### config.mk
export PLATFORM = asap7
export DESIGN_NAME = lsu_ctrl
export DESIGN_NICKNAME = d
export VERILOG_FILES = /design/src/rtl/lsu_ctrl_pkg.sv /design/src/rtl/lsu_align.sv /design/src/rtl/lsu_ctrl.sv
export SDC_FILE = /design/constraint.sdc
export NUM_CORES = 1
export LEC_CHECK = 0
export BUFFER_PORTS_ARGS = -buffer_cell BUFx2_ASAP7_75t_R
export CAP_MARGIN = 20
export CORE_ASPECT_RATIO = 1.25
export CORE_UTILIZATION = 43
export CORNER = BC
export CTS_CLUSTER_SIZE = 25
export DETAILED_ROUTE_END_ITERATION = 8
export PLACE_DENSITY = 0.8
export SYNTH_ARGS = -nofsm -noshare
export SYNTH_HDL_FRONTEND = slang
export SYNTH_HIERARCHICAL = 1
export SYNTH_MINIMUM_KEEP_SIZE = 0
export SYNTH_SLANG_ARGS = --single-unit
### constraint.sdc
# times in ps, capacitances in fF
create_clock -name clk -period 240 [get_ports clk]
set_clock_uncertainty 5 [all_clocks]
set_input_delay 12 -clock clk [delete_from_list [all_inputs] [get_ports clk]]
set_output_delay 12 -clock clk [all_outputs]
set_load 2 [all_outputs]
### src/rtl/lsu_ctrl_pkg.sv
// Shared definitions for the MEM-stage load/store sequencer: func3 codes,
// exception codes, FSM states and the access legality checks.
package lsu_ctrl_pkg;

  localparam logic [2:0] LSU_B  = 3'b000;
  localparam logic [2:0] LSU_H  = 3'b001;
  localparam logic [2:0] LSU_W  = 3'b010;
  localparam logic [2:0] LSU_BU = 3'b100;
  localparam logic [2:0] LSU_HU = 3'b101;

  localparam logic [1:0] EXC_TIMEOUT     = 2'b00;
  localparam logic [1:0] EXC_LD_MISALIGN = 2'b01;
  localparam logic [1:0] EXC_ST_MISALIGN = 2'b10;
  localparam logic [1:0] EXC_ILLEGAL     = 2'b11;

  typedef enum logic [1:0] {
    ST_IDLE,
    ST_REQ,
    ST_WAIT,
    ST_DONE
  } lsu_state_e;

  function automatic logic op_illegal(input logic rd, input logic wr, input logic [2:0] op);
    logic bad_ld;
    bad_ld = (op == 3'b011) || (op == 3'b110) || (op == 3'b111);
    op_illegal = (rd & wr) | (rd & bad_ld) | (wr & (op > LSU_W));
  endfunction

  function automatic logic op_misaligned(input logic [2:0] op, input logic [1:0] off);
    case (op)
      LSU_H, LSU_HU: op_misaligned = off[0];
      LSU_W:         op_misaligned = (off != 2'b00);
      default:       op_misaligned = 1'b0;
    endcase
  endfunction

endpackage

### src/rtl/lsu_align.sv
// Byte-lane steering: store byte enables / lane replication and
// load byte/half extraction with sign or zero extension.
module lsu_align
  import lsu_ctrl_pkg::*;
(
  input  logic [1:0]  st_size,
  input  logic [1:0]  st_off,
  input  logic [31:0] st_data,
  output logic [3:0]  be,
  output logic [31:0] st_lanes,
  input  logic [2:0]  ld_op,
  input  logic [1:0]  ld_off,
  input  logic [31:0] ld_data,
  output logic [31:0] ld_ext
);

  logic [7:0]  ld_byte;
  logic [15:0] ld_half;
  logic        ld_signed;

  always_comb begin
    be       = '0;
    st_lanes = '0;
    case (st_size)
      LSU_B[1:0]: begin
        be       = 4'b0001 << st_off;
        st_lanes = {4{st_data[7:0]}};
      end
      LSU_H[1:0]: begin
        be       = st_off[1] ? 4'b1100 : 4'b0011;
        st_lanes = {2{st_data[15:0]}};
      end
      default: begin
        be       = '1;
        st_lanes = st_data;
      end
    endcase
  end

  always_comb begin
    ld_byte   = '0;
    ld_half   = ld_off[1] ? ld_data[31:16] : ld_data[15:0];
    ld_signed = ~ld_op[2];
    case (ld_off)
      2'd0:    ld_byte = ld_data[7:0];
      2'd1:    ld_byte = ld_data[15:8];
      2'd2:    ld_byte = ld_data[23:16];
      default: ld_byte = ld_data[31:24];
    endcase
    case (ld_op[1:0])
      2'b00:   ld_ext = {{24{ld_signed & ld_byte[7]}}, ld_byte};
      2'b01:   ld_ext = {{16{ld_signed & ld_half[15]}}, ld_half};
      default: ld_ext = ld_data;
    endcase
  end

endmodule

### src/rtl/lsu_ctrl.sv
// MEM-stage load/store sequencer: one req/gnt(/rvalid) bus transaction per
// access, with legality checks in IDLE and a REQ+WAIT timeout abort.
module lsu_ctrl
  import lsu_ctrl_pkg::*;
#(
  parameter int unsigned TIMEOUT_CYC = 255,
  parameter int unsigned TO_W        = 8
) (
  input  logic        clk,
  input  logic        rst,
  input  logic        mem_rd,
  input  logic        mem_wr,
  input  logic [2:0]  mem_op,
  input  logic [31:0] lsu_addr,
  input  logic [31:0] lsu_wdata,
  input  logic        lsu_flush,
  output logic        lsu_stall,
  output logic        lsu_done,
  output logic [31:0] lsu_rdata,
  output logic        lsu_exc,
  output logic [1:0]  lsu_exc_code,
  output logic        dbus_req,
  output logic        dbus_we,
  output logic [31:0] dbus_addr,
  output logic [3:0]  dbus_be,
  output logic [31:0] dbus_wdata,
  input  logic        dbus_gnt,
  input  logic        dbus_rvalid,
  input  logic [31:0] dbus_rdata
);

  lsu_state_e  state;
  logic [2:0]  op_q;
  logic [1:0]  off_q;
  logic [TO_W-1:0] to_cnt;
  logic        done_q;
  logic        to_exc_q;

  logic        acc;
  logic        illegal;
  logic        misaligned;
  logic        idle_exc;
  logic        launch;
  logic        expired;
  logic [3:0]  be_w;
  logic [31:0] lanes_w;
  logic [31:0] ld_ext;

  assign acc        = (mem_rd | mem_wr) & ~lsu_flush;
  assign illegal    = op_illegal(mem_rd, mem_wr, mem_op);
  assign misaligned = op_misaligned(mem_op, lsu_addr[1:0]);
  assign idle_exc   = (state == ST_IDLE) & acc & (illegal | misaligned);
  assign launch     = (state == ST_IDLE) & acc & ~illegal & ~misaligned;
  assign expired    = (to_cnt + TO_W'(1)) == TO_W'(TIMEOUT_CYC);

  assign lsu_stall  = (state == ST_REQ) | (state == ST_WAIT) | launch;
  assign lsu_done   = done_q;

  // IDLE exceptions are reported on the presenting cycle; the timeout abort
  // is registered and lines up with lsu_done. The two never overlap.
  assign lsu_exc      = to_exc_q | idle_exc;
  assign lsu_exc_code = !idle_exc ? EXC_TIMEOUT :
                        illegal   ? EXC_ILLEGAL :
                        mem_rd    ? EXC_LD_MISALIGN : EXC_ST_MISALIGN;

  lsu_align u_align (
    .st_size  (mem_op[1:0]),
    .st_off   (lsu_addr[1:0]),
    .st_data  (lsu_wdata),
    .be       (be_w),
    .st_lanes (lanes_w),
    .ld_op    (op_q),
    .ld_off   (off_q),
    .ld_data  (dbus_rdata),
    .ld_ext   (ld_ext)
  );

  always_ff @(posedge clk or posedge rst) begin
    if (rst) begin
      state      <= ST_IDLE;
      op_q       <= '0;
      off_q      <= '0;
      to_cnt     <= '0;
      done_q     <= 1'b0;
      to_exc_q   <= 1'b0;
      lsu_rdata  <= '0;
      dbus_req   <= 1'b0;
      dbus_we    <= 1'b0;
      dbus_addr  <= '0;
      dbus_be    <= '0;
      dbus_wdata <= '0;
    end else begin
      done_q   <= 1'b0;
      to_exc_q <= 1'b0;
      case (state)
        ST_IDLE: begin
          if (launch) begin
            state      <= ST_REQ;
            dbus_req   <= 1'b1;
            dbus_we    <= mem_wr;
            dbus_addr  <= {lsu_addr[31:2], 2'b00};
            dbus_be    <= be_w;
            dbus_wdata <= mem_wr ? lanes_w : '0;
            op_q       <= mem_op;
            off_q      <= lsu_addr[1:0];
            to_cnt     <= '0;
          end
        end
        ST_REQ: begin
          to_cnt <= to_cnt + TO_W'(1);
          if (dbus_gnt) begin
            dbus_req <= 1'b0;
            state    <= dbus_we ? ST_DONE : ST_WAIT;
            done_q   <= dbus_we;
          end else if (expired) begin
            dbus_req <= 1'b0;
            state    <= ST_DONE;
            done_q   <= 1'b1;
            to_exc_q <= 1'b1;
          end
        end
        ST_WAIT: begin
          to_cnt <= to_cnt + TO_W'(1);
          if (dbus_rvalid) begin
            lsu_rdata <= ld_ext;
            state     <= ST_DONE;
            done_q    <= 1'b1;
          end else if (expired) begin
            state    <= ST_DONE;
            done_q   <= 1'b1;
            to_exc_q <= 1'b1;
          end
        end
        default: state <= ST_IDLE;
      endcase
    end
  end

endmodule

==> results.py, run 1 <==
metrics = {
    "pwr": {
        "power.density_mw_per_mm2": 33900,
        "total_power_mw": 4.87,
        "p_leak_nw": 76.2,
        "peakVddDrop_mv": 12.6,
    },
    "floorplanning": {
        "core-area_sq_um": 232,
        "ios": 213,
        "initial_core_util": 0.435,
        "fp.dieArea_sq_um": 301,
        "die_w_um": 15.7,
        "die_h_um": 19.1,
        "rows": 63,
    },
    "finish": {
        "nets": 1409,
        "layout_commonest_cell": "BUFx2",
        "area_growth_pct": 42.1,
        "layout-drive-gt1-share": 0.552,
        "multiInputGateArea_sq_um": 45.5,
        "ff_latch_area_sq_um": 44.4,
        "fill_cells": 1102,
        "layout_common_cells": "BUFx2 (415), OA21x2 (136), INVx1 (125)",
        "num_antenna_cells": 0,
        "utilization": 0.618,
    },
    "timing": {
        "grt_setup_unrepaired": "yes",
        "fin_setup_tns_ps": 0,
        "hold_viol_final": 0,
        "period_share": 0.979,
        "period_needed_ps": 235,
        "relSlewSlack": 0.708,
        "clock.fmax_ghz": 4.25,
        "setup_viol_count_final": 0,
        "worst_slew_pin_slew_ps": 93.5,
        "drv_slew": 0,
    },
    "clocking": {
        "clock_sinks": 117,
        "cts_root_buf": "BUFx4",
        "h-tree-depth": 4,
        "clk_latency_ps": 62,
        "clockBufferDepth": 2,
        "cts.clk_slew.worst_paths_ps": 11,
        "cts-buffers-inserted": 17,
        "cts_tree": "done",
    },
    "route": {
        "drt_iter0_drc": 274,
        "vias_per_cell": 6.62,
        "detail-route-antenna-nets": 0,
        "routed-via-count": 9549,
        "avgRoutedWirePerCell_um": 2.03,
        "drc": 0,
        "dr.pass1.iters": 5,
        "wirelength_um": 2930,
    },
    "yosys": {
        "netlist_instances": 782,
        "synth_area_sq_um": 101,
        "synth_comb_area_leader": "compound AO/OA/AOI/OAI gates",
        "ys_warn_count": 33,
        "ys.flop_type": "DFFASRHQNx1",
        "synth-simple-area-share": 0.170,
        "synth_cell_types": 35,
        "synth_xor_area_frac": 0.00476,
        "synth_area_per_cell_sq_um": 0.129,
        "synth_fa_ha_area_frac": 0,
        "ys_ff_latch": 117,
        "ys_seq_area_frac": 0.439,
        "ys_async_sr_fraction": 1.00,
        "synth_compound_area_frac": 0.275,
    },
    "setup_path": {
        "worst_ep_arrival_time_ps": 218,
        "start_kind": "primary input",
        "path_max_fanout": 48,
        "worstPathRequired_ps": 223,
        "crit_type": "in2out",
        "critPathCaptureType": "primary output",
    },
    "worst_hold_path": {
        "hp-class": "in2reg",
    },
    "global_route": {
        "grt_pass1_wl_um": 4510,
        "grt_pass1_vias": 9095,
        "gr-total-overflow": 0,
        "grt_max_degree": 49,
        "grtUsageTotal": 0.118,
    },
    "run_status": {
        "status": "complete, no violations",
    },
    "placed_design": {
        "post-dp-hpwl_um": 1890,
        "place.gp.congestion": 0.604,
        "port_buffers": 210,
    },
    "job": {
        "max-cap-violations": 0,
    },
}
## cell families (layout without fill, tap and decap cells)
logic type	count (synthesis)	after routing
and+or+nand+nor	193	193
buffers and inverters	194	611
DFF	117	117
AOI/OAI and AO/OA	273	273
xor gates and xnor gates	3	3
other	2	119
## routing by layer
metal	vias up	GRT usage	wire length (um)
M3	855	0.253	1510
M7	-	0.000565	3
M2	5008	0.234	876
M4	156	0.0426	396
M6	4	0.000421	0
M1	3522	-	-
M5	4	0.0455	147
## metrics by stage
| step | hold slack, ps | setup WS, ps | cells | instance area (sq um) |
|---|---|---|---|---|
| after floorplan | 13.9 | 6.35 | 899 | 106 |
| after global placement | 30.7 | 22.1 | 1196 | 122 |
| after detailed placement | 31.1 | 21.3 | 1196 | 122 |
| after CTS | 0.543 | 1.03 | 1437 | 143 |
| after global routing | 0.980 | -3.54 | 1442 | 144 |
| final | 3.10 | 4.97 | 1442 | 144 |
## cell usage after synthesis (4+ instances only)
cell	instances	area [sq um]
AND2x2	72	6.30
AND3x1	4	0.350
AO21x1	105	9.19
AO222x2	13	2.27
BUFx2	51	3.72
BUFx3	10	0.875
DFFASRHQNx1	117	44.4
INVx1	127	5.55
NAND2x1	10	0.875
NOR2x1	10	0.875
OA211x2	5	0.583
OA21x2	136	13.9
OR2x2	6	0.525
OR3x1	79	6.91
OR4x1	6	0.612
## final timing paths
path | start | to | slack [ps] | cells after the start
max in group asynchronous | rst | lsu_rdata[26] | 153 | 7
min in group asynchronous | rst | lsu_rdata[15] | 4 | 6
max reg2reg | off_q[1] | lsu_rdata[8] | 9 | 8
min reg2reg | dbus_req | dbus_req | 35 | 1
max | mem_op[0] | lsu_stall | 5 | 9
min | dbus_rdata[15] | lsu_rdata[15] | 3 | 5
## area by class of cell
cell class / count / area share
clock buffer: 19 / 0.0267
inverter: 128 / 0.0393
timing repair buffer: 451 / 0.237
sequential: 117 / 0.309
tap: 126 / 0.0256
clock inverter: 13 / 0.00965
tie: 119 / 0.0363
multi-input combinational: 469 / 0.317
## timing repair
| item | in CTS | in global routing |
|---|---|---|
| pin swaps | 2 | 3 |
| hold buffers | 207 | 0 |
| setup endpoints to repair | 1 | 4 |
| gates resized for setup | 3 | 5 |
| setup buffers | 2 | 4 |
| hold endpoints to repair | 118 | 0 |
| gates cloned | 0 | 1 |
## where the power goes
group          switching [mW]  internal, mW
clock network           0.358         0.484
registers               0.140          1.29
logic                    1.24          1.36
total                    1.74          3.13
## worst max-delay path, cell delays in order
cell     delay [ps]
BUFx2            11
BUFx2            18
BUFx3            25
AND3x1           17
OR4x2            36
BUFx6f           25
OA211x2          37
NOR2x1            9
BUFx3            15
## registers in the layout, indices dropped and copies added, names as in the netlist, 2 cells and up
signal / cells
lsu_rdata: 32
off_q: 2
dbus_addr: 30
op_q: 3
dbus_be: 4
dbus_wdata: 32
state: 2
to_cnt: 8
No activity file was read; power rests on OpenSTA's default activity.
==> run 2: changes to the inputs <==
RECOVER_POWER = 100   (was unset)
==> results.py, run 2 (synthesis gave the netlist of run 1 again) <==
metrics = {
    "pwr": {
        "p_sw_mw": 1.74,
        "power_frac_comb": 0.533,
        "power.density_mw_per_mm2": 34000,
        "total_power_mw": 4.87,
        "power.share.clock": 0.173,
        "p_leak_nw": 75.9,
        "seqPwrFrac": 0.294,
        "swShare": 0.357,
        "intPower_mw": 3.13,
        "peakVddDrop_mv": 12.6,
    },
    "placed_design": {
        "placedCellCount": 1196,
        "port_buffers": 210,
        "post-dp-hpwl_um": 1890,
        "place.gp.congestion": 0.604,
    },
    "finish": {
        "layout_common_cells": "BUFx2 (419), OA21x2 (136), INVx1 (126)",
        "nets": 1409,
        "reg.largest.list": "dbus_wdata x32, lsu_rdata x32, dbus_addr x30",
        "area_growth_pct": 41.8,
        "layout-drive-gt1-share": 0.552,
        "num_antenna_cells": 0,
        "layoutNonFillerInstCount": 1442,
        "layout_commonest_cell": "BUFx2",
    },
    "route": {
        "wirelength_um": 2930,
        "routed-via-count": 9530,
        "wl_m4_um": 389,
        "m3_length_um": 1510,
        "wl_m2_um": 877,
        "avgRoutedWirePerCell_um": 2.03,
        "dr.pass1.iters": 4,
        "vias_per_cell": 6.61,
        "drt_iter0_drc": 291,
        "detail-route-antenna-nets": 0,
        "drc": 0,
    },
    "global_route": {
        "grt_max_degree": 49,
        "grt_pass1_vias": 9095,
        "gr-total-overflow": 0,
        "grt_pass1_wl_um": 4510,
        "grtUsageTotal": 0.118,
    },
    "clocking": {
        "cts-buffers-inserted": 17,
        "h-tree-depth": 4,
        "cts.clk_slew.worst_paths_ps": 12,
        "clock_sinks": 117,
        "clk_latency_ps": 62,
        "clockBufferDepth": 2,
        "cts_root_buf": "BUFx4",
        "cts_tree": "done",
    },
    "setup_path": {
        "start_kind": "register",
        "crit_type": "reg2out",
        "worstRegToRegCells": 8,
        "crit_path_start": "state[1]",
        "r2r_setup_slack_ps": 10,
        "worst_ep_arrival_time_ps": 217,
        "worstPathRequired_ps": 223,
        "critPathCaptureType": "primary output",
        "path_max_fanout": 3,
        "rr_startpoint": "off_q[1]",
        "critical_path.endpoint": "lsu_stall",
        "r2r-end": "lsu_rdata[12]",
    },
    "timing": {
        "grt_setup_unrepaired": "yes",
        "worst_slew_pin_slew_ps": 93.0,
        "period_share": 0.976,
        "relSlewSlack": 0.709,
        "setup_viol_count_final": 0,
        "period_needed_ps": 234,
        "hold_viol_final": 0,
        "clock.fmax_ghz": 4.27,
        "drv_slew": 0,
    },
    "floorplanning": {
        "fp.dieArea_sq_um": 301,
        "core-area_sq_um": 232,
        "die_h_um": 19.1,
        "initial_core_util": 0.435,
        "rows": 63,
        "die_w_um": 15.7,
        "ios": 213,
    },
    "run_status": {
        "status": "complete, no violations",
    },
    "job": {
        "max-cap-violations": 0,
    },
    "worst_hold_path": {
        "hp-class": "in2reg",
    },
}
-- run 2: how the worst min path moves through the flow --
stage	to	startpoint	slack [ps]	cells past startpoint
2_1_floorplan	to_exc_q	dbus_gnt	14	2
3_3_place_gp	to_exc_q	dbus_gnt	31	3
3_5_place_dp	to_exc_q	dbus_gnt	31	3
4_1_cts	lsu_rdata[15]	rst	0.5	6
5_1_grt	lsu_rdata[15]	dbus_rdata[15]	1	5
6_report	lsu_rdata[15]	dbus_rdata[15]	3	5
-- run 2: critical path, cell delays in order (launching register included) --
cell,delay [ps]
DFFASRHQNx1,45
NAND2x1,11
OR3x2,32
BUFx12f,16
OA211x2,25
NOR2x1,9
BUFx3,15
-- run 2: area by class of cell --
cell class	count	area (sq um)
clock buffer	19	3.83
clock inverter	13	1.39
fill	1104	89.1
inverter	128	5.63
multi-input combinational	469	45.5
sequential	117	44.4
tap	126	3.67
tie	119	5.21
timing repair buffer	451	33.8
-- run 2: stage by stage --
step	utilization	worst slack [ps]	hold WS [ps]	instance area, sq um	TNS, ps
3_3_place_gp	0.527	22.1	30.7	122	0
2_1_floorplan	-	6.35	13.9	106	0
3_5_place_dp	0.527	21.3	31.1	122	0
5_1_grt	0.617	-3.54	0.980	143	-3.54
4_1_cts	0.615	1.03	0.543	143	0
6_report	0.617	5.65	3.21	143	0
-- run 2: power groups by stage --
stage	Clock, mW	Sequential (mW)	Combinational, mW
2_1_floorplan	0	1.43	1.79
3_3_place_gp	0	1.43	2.34
3_5_place_dp	0	1.44	2.36
4_1_cts	0.848	1.42	2.54
5_1_grt	0.874	1.44	2.69
6_report	0.843	1.43	2.60
-- run 2: timing repair --
item                                    4_1_cts  5_1_grt
endpoints found under the hold margin       118        0
setup buffers                                 2        4
cloned                                        0        1
hold buffers                                207        0
pin swaps                                     2        3
gates resized for setup                       3        5
endpoints found under the setup margin        1        4
-- run 2: layer usage --
| layer | share of wire | GRT usage | vias up |
|---|---|---|---|
| M5 | 0.051 | 0.0455 | 0 |
| M6 | 0 | 0.000421 | 0 |
| M3 | 0.52 | 0.253 | 828 |
| M4 | 0.13 | 0.0426 | 156 |
| M2 | 0.30 | 0.234 | 5024 |
| M7 | 0 | 0.000565 | - |
| M1 | - | - | 3522 |
==> run 3: changes to the inputs <==
PLACE_DENSITY = 0.82   (was 0.8)
==> results.py, run 3 (synthesis gave the netlist of run 1 again) <==
metrics = {
    "run_status": {
        "status": "complete, no violations",
    },
    "route": {
        "top_layer": "M5",
        "vias_per_cell": 6.57,
        "wl_m2_um": 861,
        "wirelength_um": 2880,
        "wl_m4_um": 384,
        "drt_iter0_drc": 230,
        "detail-route-antenna-nets": 0,
        "routed-via-count": 9517,
        "dr.pass1.iters": 4,
        "avgRoutedWirePerCell_um": 1.99,
        "m3_length_um": 1500,
        "drc": 0,
    },
    "setup_path": {
        "path_max_fanout": 64,
        "worstRegToRegCells": 8,
        "slowest_delay_ps": 46,
        "crit_chain": "NAND2x1 > OR3x2 > BUFx3 > BUFx3 > BUFx24 > OR3x1 > BUFx2 > OA21x2",
        "start_kind": "register",
        "crit_path_start": "state[1]",
        "critPathCaptureType": "register",
        "rr_startpoint": "state[1]",
        "cp_slowest_cell": "DFFASRHQNx1",
        "r2r_setup_slack_ps": 8,
        "worstPathRequired_ps": 291,
        "worst_path_most_repeated_cell": "BUFx3",
        "r2r-end": "dbus_addr[8]",
        "crit_type": "reg2reg",
        "worst_ep_arrival_time_ps": 283,
    },
    "floorplanning": {
        "die_h_um": 19.1,
        "fp.dieArea_sq_um": 301,
        "core-area_sq_um": 232,
        "ios": 213,
        "initial_core_util": 0.435,
        "die_w_um": 15.7,
        "rows": 63,
    },
    "clocking": {
        "h-tree-depth": 4,
        "clock_sinks": 117,
        "cts-buffers-inserted": 17,
        "cts_root_buf": "BUFx4",
        "cts_resized": 0,
        "cts.clk_slew.worst_paths_ps": 11,
        "cts_tree": "done",
        "clockBufferDepth": 2,
        "clk_latency_ps": 62,
    },
    "global_route": {
        "grt_pass1_vias": 8981,
        "gr-total-overflow": 0,
        "grt_pass1_wl_um": 4470,
        "grt_max_degree": 65,
        "grtUsageTotal": 0.116,
    },
    "pwr": {
        "total_power_mw": 4.98,
        "p_leak_nw": 76.1,
        "power.density_mw_per_mm2": 34700,
        "peakVddDrop_mv": 13.9,
    },
    "finish": {
        "reg.largest.list": "dbus_wdata x32, lsu_rdata x32, dbus_addr x30",
        "layout-drive-gt1-share": 0.551,
        "num_antenna_cells": 0,
        "nets": 1415,
        "layout_common_cells": "BUFx2 (440), OA21x2 (136), INVx1 (127)",
        "area_growth_pct": 42.2,
        "layout_commonest_cell": "BUFx2",
    },
    "placed_design": {
        "place.gp.congestion": 0.601,
        "port_buffers": 210,
        "post-dp-hpwl_um": 1890,
    },
    "timing": {
        "period_share": 0.969,
        "relSlewSlack": 0.547,
        "period_needed_ps": 232,
        "fin_setup_tns_ps": 0,
        "clock.fmax_ghz": 4.30,
        "grt_setup_unrepaired": "no",
        "setup_viol_count_final": 0,
        "worst_slew_pin_slew_ps": 145,
        "hold_viol_final": 0,
        "drv_slew": 0,
    },
    "worst_hold_path": {
        "min-delay-start": "lsu_wdata[6]",
        "hp-class": "in2reg",
        "min_to": "dbus_wdata[6]",
        "hold_depth": 5,
    },
    "job": {
        "max-cap-violations": 0,
    },
}
==> run 3: cell count changes in the layout (fill, tap and decap cells not counted), moves of 2 or more <==
cell	change
BUFx12	+2
BUFx2	+21
BUFx3	-13
INVx3	-2
INVx4	+3
INVx5	-4
==> run 3: power breakdown <==
group,switching (mW),internal [mW]
registers,0.138,1.29
logic,1.26,1.41
clock network,0.336,0.549
total,1.73,3.25
==> run 3: cell type report <==
type | count | area, sq um
Fill cell | 1126 | 88.6
Multi-Input combinational cell | 470 | 45.6
Tap cell | 126 | 3.67
Tie cell | 119 | 5.21
Clock buffer | 23 | 4.55
Clock inverter | 9 | 0.773
Inverter | 128 | 5.61
Sequential cell | 117 | 44.4
Timing Repair Buffer | 456 | 34.0
==> run 3: stage by stage <==
step                       util  hold slack [ps]  cells  worst slack [ps]  area [sq um]
after global routing      0.619            0.568   1448              1.90           144
final                     0.619             4.03   1448              7.50           144
after global placement    0.526             30.9   1192              26.3           122
after CTS                 0.619           0.0147   1447              4.49           144
after floorplan               -             13.9    899              6.35           106
after detailed placement  0.526             31.1   1192              25.2           122
==> run 3: worst max path at each step <==
| stage | to | slack [ps] |
|---|---|---|
| after floorplan | dbus_addr[10] | 6 |
| after global placement | lsu_stall | 26 |
| after detailed placement | dbus_addr[11] | 25 |
| after CTS | lsu_rdata[12] | 4 |
| after global routing | lsu_exc_code[0] | 2 |
| final | dbus_addr[8] | 8 |
==> run 3: per-layer routing <==
metal / vias up / GRT usage
M7: - / 0
M6: 0 / 0
M5: 0 / 0.0386
M4: 154 / 0.0399
M3: 870 / 0.253
M2: 4956 / 0.234
M1: 3537 / -
==> run 3: critical path, delay by kind of cell (launching register included) <==
kind                   cells  cell delay, ps
AND/OR/NAND/NOR            3              69
buffers and inverters      4              69
flip-flops                 1              46
AO/OA/AOI/OAI              1              12
==> run 3: timing repair <==
| item | 4_1_cts | 5_1_grt |
|---|---|---|
| cloned | 0 | 1 |
| hold endpoints to repair | 109 | 0 |
| setup buffers | 3 | 0 |
| endpoints found under the setup margin | 3 | 7 |
| hold buffers | 220 | 0 |
| pin swaps | 2 | 1 |
